==> src/rtl/rv32i_pkg.sv <==
// Shared RV32 integer register-file constants for the default configuration.
package rv32i_pkg;

    localparam int unsigned XLEN   = 32;
    localparam int unsigned REG_AW = 5;

    typedef logic [REG_AW-1:0] reg_addr_t;

    localparam reg_addr_t REG_ZERO = '0;

endpackage

==> src/rtl/rv32i_scoreboard.sv <==
// Pending-write scoreboard: one pending bit per register plus a live count.
// Flush clears everything, writeback clears one bit, issue sets one bit and
// wins over both so the newest owner of a register is never lost.
module rv32i_scoreboard #(
    parameter int unsigned DEPTH = 32,
    parameter int unsigned AW    = 5
) (
    input  logic              clk,
    input  logic              rst_n,
    input  logic              i_we,
    input  logic [AW-1:0]     i_rd_addr,
    input  logic              i_issue,
    input  logic [AW-1:0]     i_issue_rd,
    input  logic              i_flush,
    output logic [DEPTH-1:0]  o_pending,
    output logic [AW:0]       o_pending_cnt
);

    logic [DEPTH-1:1] pend_q, pend_d;
    logic [AW:0]      cnt_q, cnt_d;
    logic             issue_v;
    logic             cnt_set;
    logic             cnt_clr;

    // x0 can never be pending, so its bit is a constant rather than a flop
    assign o_pending     = {pend_q, 1'b0};
    assign o_pending_cnt = cnt_q;
    assign issue_v       = i_issue && (i_issue_rd != '0);

    // Next pending bits: flush, then writeback clear, then issue set
    always_comb begin
        pend_d = pend_q;
        if (i_flush) begin
            pend_d = '0;
        end
        for (int unsigned r = 1; r < DEPTH; r++) begin
            if (i_we && (i_rd_addr == AW'(r))) begin
                pend_d[r] = 1'b0;
            end
            if (issue_v && (i_issue_rd == AW'(r))) begin
                pend_d[r] = 1'b1;
            end
        end
    end

    // Next count tracks the bit transitions exactly, so it cannot overrun
    always_comb begin
        cnt_set = issue_v && !o_pending[i_issue_rd];
        cnt_clr = i_we && o_pending[i_rd_addr] && !(issue_v && (i_issue_rd == i_rd_addr));
        if (i_flush) begin
            cnt_d = {{AW{1'b0}}, issue_v};
        end else begin
            cnt_d = cnt_q + (AW+1)'(cnt_set) - (AW+1)'(cnt_clr);
        end
    end

    // Scoreboard state
    always_ff @(posedge clk or negedge rst_n) begin
        if (!rst_n) begin
            pend_q <= '0;
            cnt_q  <= '0;
        end else begin
            pend_q <= pend_d;
            cnt_q  <= cnt_d;
        end
    end

endmodule

==> src/rtl/rv32i_regfile_sb.sv <==
// N-read, 1-write integer register file with write-through bypass and a
// pending-write scoreboard for ID-stage hazard detection. x0 reads as zero.
module rv32i_regfile_sb
    import rv32i_pkg::*;
#(
    parameter int unsigned WIDTH = XLEN,
    parameter int unsigned DEPTH = 2 ** REG_AW,
    parameter int unsigned NREAD = 2,
    localparam int unsigned AW   = $clog2(DEPTH)
) (
    input  logic                   clk,
    input  logic                   rst_n,
    input  logic [NREAD*AW-1:0]    i_rs_addr,
    output logic [NREAD*WIDTH-1:0] o_rs_data,
    output logic [NREAD-1:0]       o_rs_busy,
    input  logic                   i_we,
    input  logic [AW-1:0]          i_rd_addr,
    input  logic [WIDTH-1:0]       i_rd_data,
    input  logic                   i_issue,
    input  logic [AW-1:0]          i_issue_rd,
    input  logic                   i_flush,
    output logic [AW:0]            o_pending_cnt
);

    logic [WIDTH-1:0] regs_q   [DEPTH-1:1];
    logic [WIDTH-1:0] reg_view [DEPTH];
    logic [DEPTH-1:0] pending;
    logic             wr_en;
    logic             wb_live;

    assign wr_en   = i_we && (i_rd_addr != AW'(REG_ZERO));
    // Bypass is suppressed while in reset so every port reads zero
    assign wb_live = i_we && rst_n;

    // Flat view of storage with x0 tied to zero, so reads need no special range
    assign reg_view[0] = '0;
    for (genvar i = 1; i < DEPTH; i++) begin : g_view
        assign reg_view[i] = regs_q[i];
    end

    // Register storage; x0 is not stored and writes to it are dropped
    always_ff @(posedge clk or negedge rst_n) begin
        if (!rst_n) begin
            for (int unsigned r = 1; r < DEPTH; r++) begin
                regs_q[r] <= '0;
            end
        end else begin
            for (int unsigned r = 1; r < DEPTH; r++) begin
                if (wr_en && (i_rd_addr == AW'(r))) begin
                    regs_q[r] <= i_rd_data;
                end
            end
        end
    end

    rv32i_scoreboard #(
        .DEPTH (DEPTH),
        .AW    (AW)
    ) u_scoreboard (
        .clk           (clk),
        .rst_n         (rst_n),
        .i_we          (i_we),
        .i_rd_addr     (i_rd_addr),
        .i_issue       (i_issue),
        .i_issue_rd    (i_issue_rd),
        .i_flush       (i_flush),
        .o_pending     (pending),
        .o_pending_cnt (o_pending_cnt)
    );

    for (genvar k = 0; k < NREAD; k++) begin : g_rd
        logic [AW-1:0] addr;
        logic          hit;

        assign addr = i_rs_addr[k*AW +: AW];
        assign hit  = wb_live && (i_rd_addr == addr) && (addr != AW'(REG_ZERO));

        assign o_rs_data[k*WIDTH +: WIDTH] = hit ? i_rd_data : reg_view[addr];
        // A same-cycle writeback resolves the hazard because its data is bypassed
        assign o_rs_busy[k] = pending[addr] & ~hit;
    end

endmodule

==> config.mk <==
export PLATFORM = asap7
export DESIGN_NAME = rv32i_regfile_sb
export DESIGN_NICKNAME = d
export VERILOG_FILES = /design/src/rtl/rv32i_pkg.sv /design/src/rtl/rv32i_scoreboard.sv /design/src/rtl/rv32i_regfile_sb.sv
export SDC_FILE = /design/constraint.sdc
export NUM_CORES = 2
export LEC_CHECK = 0
export BUFFER_PORTS_ARGS = -buffer_cell BUFx2_ASAP7_75t_R
export CAP_MARGIN = 25
export CORE_MARGIN = 1
export CORE_UTILIZATION = 60
export CORNER = BC
export DETAILED_ROUTE_END_ITERATION = 7
export HOLD_SLACK_MARGIN = 2.0
export MAX_ROUTING_LAYER = M5
export PLACE_DENSITY = 0.79
export SLEW_MARGIN = 20
export SYNTH_ARGS = -nofsm -noshare
export SYNTH_HDL_FRONTEND = slang
export SYNTH_SLANG_ARGS = --single-unit
==> constraint.sdc <==
# times in ps, capacitances in fF
create_clock -name clk -period 780 [get_ports clk]
set_clock_uncertainty 10 [all_clocks]
set_input_delay 117 -clock clk [delete_from_list [all_inputs] [get_ports clk]]
set_output_delay 117 -clock clk [all_outputs]
set_load 5 [all_outputs]
==> out/summary.md <==
The flow ran to the end, but the final reports show violations. The checks that failed: max-slew violations. The post-CTS setup buffer count is 0, and the area of the core region is 1620 sq um. The class of the tightest hold or removal check is in -> async. TritonCTS built the clock tree. The tools report the M3 wirelength from detailed routing as 14000 microns. The first routing iteration left 3083 violations. The worst reg2reg path startpoint was u_scoreboard.pend_q[27]. Synthesis inferred 1029 register bits. The cell chosen for the clock root is BUFx8.

The total of fill cells in the finished design is 8470. For the via count of the first global-routing pass, the log shows 66126. The run gives 60.3% as the effective utilization at floorplan.

In the final layout, the multi-input gates occupy 509 sq um. The highest net fanout along the worst path was 67; the hold buffer count at cts was 0. The clock-pin slew reported for the worst setup and hold paths after clock tree synthesis was 13 ps. Wires add up to 28400 microns. The most used flip-flop cell after synthesis is DFFASRHQNx1. The all-layer global routing usage is 23.8%, and the clock share of power is 23.9%. Clock net sink count: 1029. The pin count of the biggest net entering global routing came out at 125. The run gives 603 ps as the arrival time reported for the critical path endpoint. In the final routing, the length of wire on M2 measures 8060 microns. Measured on the finished design, the core utilization comes to 63.2%. The run gives 16300 microns as the total half-perimeter wirelength after legalization and detailed placement. The launch point of the worst path was i_rs_addr[6].

The endpoint class of the critical path is an output port. After synthesis the cells add up to 978 sq um. Counting distinct cell types in the post-synthesis netlist gives 39. The die area is 1800 sq um, and the top achievable clock speed is 1.37 GHz. The logs give 5590 microns for the routed length on M4 and 42.8% for the sequential group share of total power.

The logs give 0 for the number of endpoints with negative hold slack in the final report and 3 for the maximum count of clock buffers along a single path. STA classifies the critical path startpoint as a primary input. The average cell area after synthesis is 0.129 sq um.

In this run the power spent charging and discharging nets is 2.19 mW. Average detailed-routed wire length per instance: 3.31 microns. The clock latency on the worst-skew pair was 89 ps; the remaining global-route overflow was 0. The async set-or-reset flop fraction in the synthesized netlist is 100%. Startpoint-to-endpoint class of the critical path: in -> out. After the last flow step, the layout net total stands at 8211. The number of remaining DRC errors is 0. Synthesis handed over a netlist of 7596 instances. Summed over all failing endpoints, the final setup total negative slack is 0 ps. The first-pass GRT wire length was 40900 microns. The ratio of routed vias to standard cells is 9.07, and the die width is 42.4 microns. The sequential element share of the synthesized area is 39.9%.

The library cell used most frequently in the layout, excluding fill and tap cells, is AO21x1. Before antenna repair, the detailed router went through 6 iterations. In this run the remaining antenna-violating nets after routing total 0. In this run the core area contains 149 standard-cell rows.

In the final layout, the share of cells above drive strength 1 is 22.7%. The die is 42.4 microns tall. The slew at the pin closest to its max-slew limit was 400 ps. The library cells used most frequently in the layout, excluding fill and tap cells, are AO21x1, DFFASRHQNx1, TIEHIx1. 0 antenna diodes ended up in the layout. Across the run, the number of max-cap violations was 0.

The run gives 4.42 mW as the internal power component. Final weighted congestion of routability-driven global placement: 0.673. Setup repair after global routing left no endpoint under its margin.

The relative slew slack came out at -24.8%. Pin placement for this block handled 129 I/O pins. In this run the power density over the cells is 6440 nW/um^2. Setup violations remaining at the end of the flow were counted as 0.

The final critical-path required period is 730 ps, and the cell depth of the worst flop-to-flop path is 12. The leakage power summed over all cells came out at 513 nW. The total number of vias came out at 77689. The layout overhead on the synthesized area is 4.88%. STA puts the critical path data required time at 653 ps. The number of buffers added by the clock tree synthesis step is 55, and the H-tree depth is 2.

The area taken by flip-flops and latches is 390 sq um. For the max-slew violation total from the final report, the log shows 65. Per report_power, the combinational group accounts for 33.4% of the total. Post-CTS repair changed the size of 0 cells. The count of buffers inserted at the top-level ports is 128. Dividing the final minimum period by the clock period gives 93.6%.

Net switching is 33.1% of the power. For the largest voltage drop on the vdd net, the log shows 3.30 mV. The tools report the number of synthesis warnings as 1.
## layout make-up
| type | count | share of cell area, % |
|---|---|---|
| tie | 1029 | 4.39 |
| inverter | 468 | 2.02 |
| clock buffer | 91 | 2.27 |
| timing repair buffer | 267 | 2.51 |
| tap | 373 | 1.06 |
| clock inverter | 10 | 0.105 |
| multi-input combinational | 5303 | 49.6 |
| sequential | 1029 | 38.0 |
## power groups by stage
stage                     combinational (mW)  sequential (mW)  clock (mW)
after floorplan                         1.92             2.81           0
after global placement                  2.12             2.85           0
after detailed placement                2.15             2.86           0
after CTS                               2.16             2.82        1.56
after global routing                    2.28             2.85        1.62
final                                   2.20             2.83        1.58
## worst paths after layout
check / to / slack [ps]
max: o_rs_data[32] / 50
min: reg_view[367] / 22
max reg2reg: u_scoreboard.o_pending_cnt[4] / 453
min reg2reg: reg_view[123] / 40
max in group asynchronous: reg_view[796] / 384
min in group clk: reg_view[123] / 40
## per-layer routing
metal  GRT usage [%]  vias up  part of all wire [%]
M1                 -    26118                     -
M2              43.3    42521                    28
M3              38.3     8449                    49
M4              5.05      601                    20
M5              2.85        0                   2.6
M6                 -        0                     0
M7                 -        -                     0
## kinds of logic (layout without fill, tap and decap cells)
kind of cell | count (synthesis) | in the layout | synth area share (%)
xor gates and xnor gates | 18 | 18 | 0.295
DFF | 1029 | 1029 | 39.9
buffers and inverters | 1263 | 836 | 8.10
AOI/OAI and AO/OA | 3068 | 3068 | 31.8
adders and majority gates | 1 | 1 | 0.0209
other | 1 | 1029 | 0.00447
and+or+nand+nor | 2216 | 2216 | 19.9
## state kept, by name, indices dropped and copies added, names as in the netlist
name / count
reg_view: 992
u_scoreboard.o_pending_cnt: 6
u_scoreboard.pend_q: 31
## Yosys cell counts, drive strengths merged, types with 13 or more instances
| cell | number | area [sq um] |
|---|---|---|
| AO21 | 1743 | 153 |
| DFFASRHQN | 1029 | 390 |
| NOR2 | 1004 | 87.8 |
| OA211 | 938 | 109 |
| BUF | 795 | 58.7 |
| NAND2 | 599 | 52.4 |
| INV | 468 | 20.6 |
| AND2 | 271 | 23.8 |
| OAI21 | 192 | 22.4 |
| OR2 | 129 | 11.3 |
| AND3 | 128 | 11.2 |
| OA21 | 74 | 7.55 |
| OR3 | 68 | 5.95 |
| AO221 | 67 | 9.77 |
| AO211 | 14 | 3.27 |
| XOR2 | 14 | 2.25 |
| AOI211 | 13 | 2.27 |
## worst max-delay path, stage by stage
cell and delay [ps]:
BUFx4 39, INVx3 80, BUFx6f 35, BUFx16f 20, OA211x2 75, OR3x1 22
AND3x1 13, AO21x1 16, OA211x2 22, AO21x1 19, BUFx2 21
## stage by stage
step	setup slack (ps)	std cells	hold slack, ps	total power [mW]	area, sq um
2_1_floorplan	334	8624	38.2	4.73	1020
3_3_place_gp	109	8461	39.5	4.98	999
3_5_place_dp	109	8466	39.7	5.01	1000
4_1_cts	108	8567	12.9	6.55	1020
5_1_grt	59.2	8570	15.6	6.74	1030
6_report	49.9	8570	21.7	6.61	1030
(Power assumes the default switching activity.)
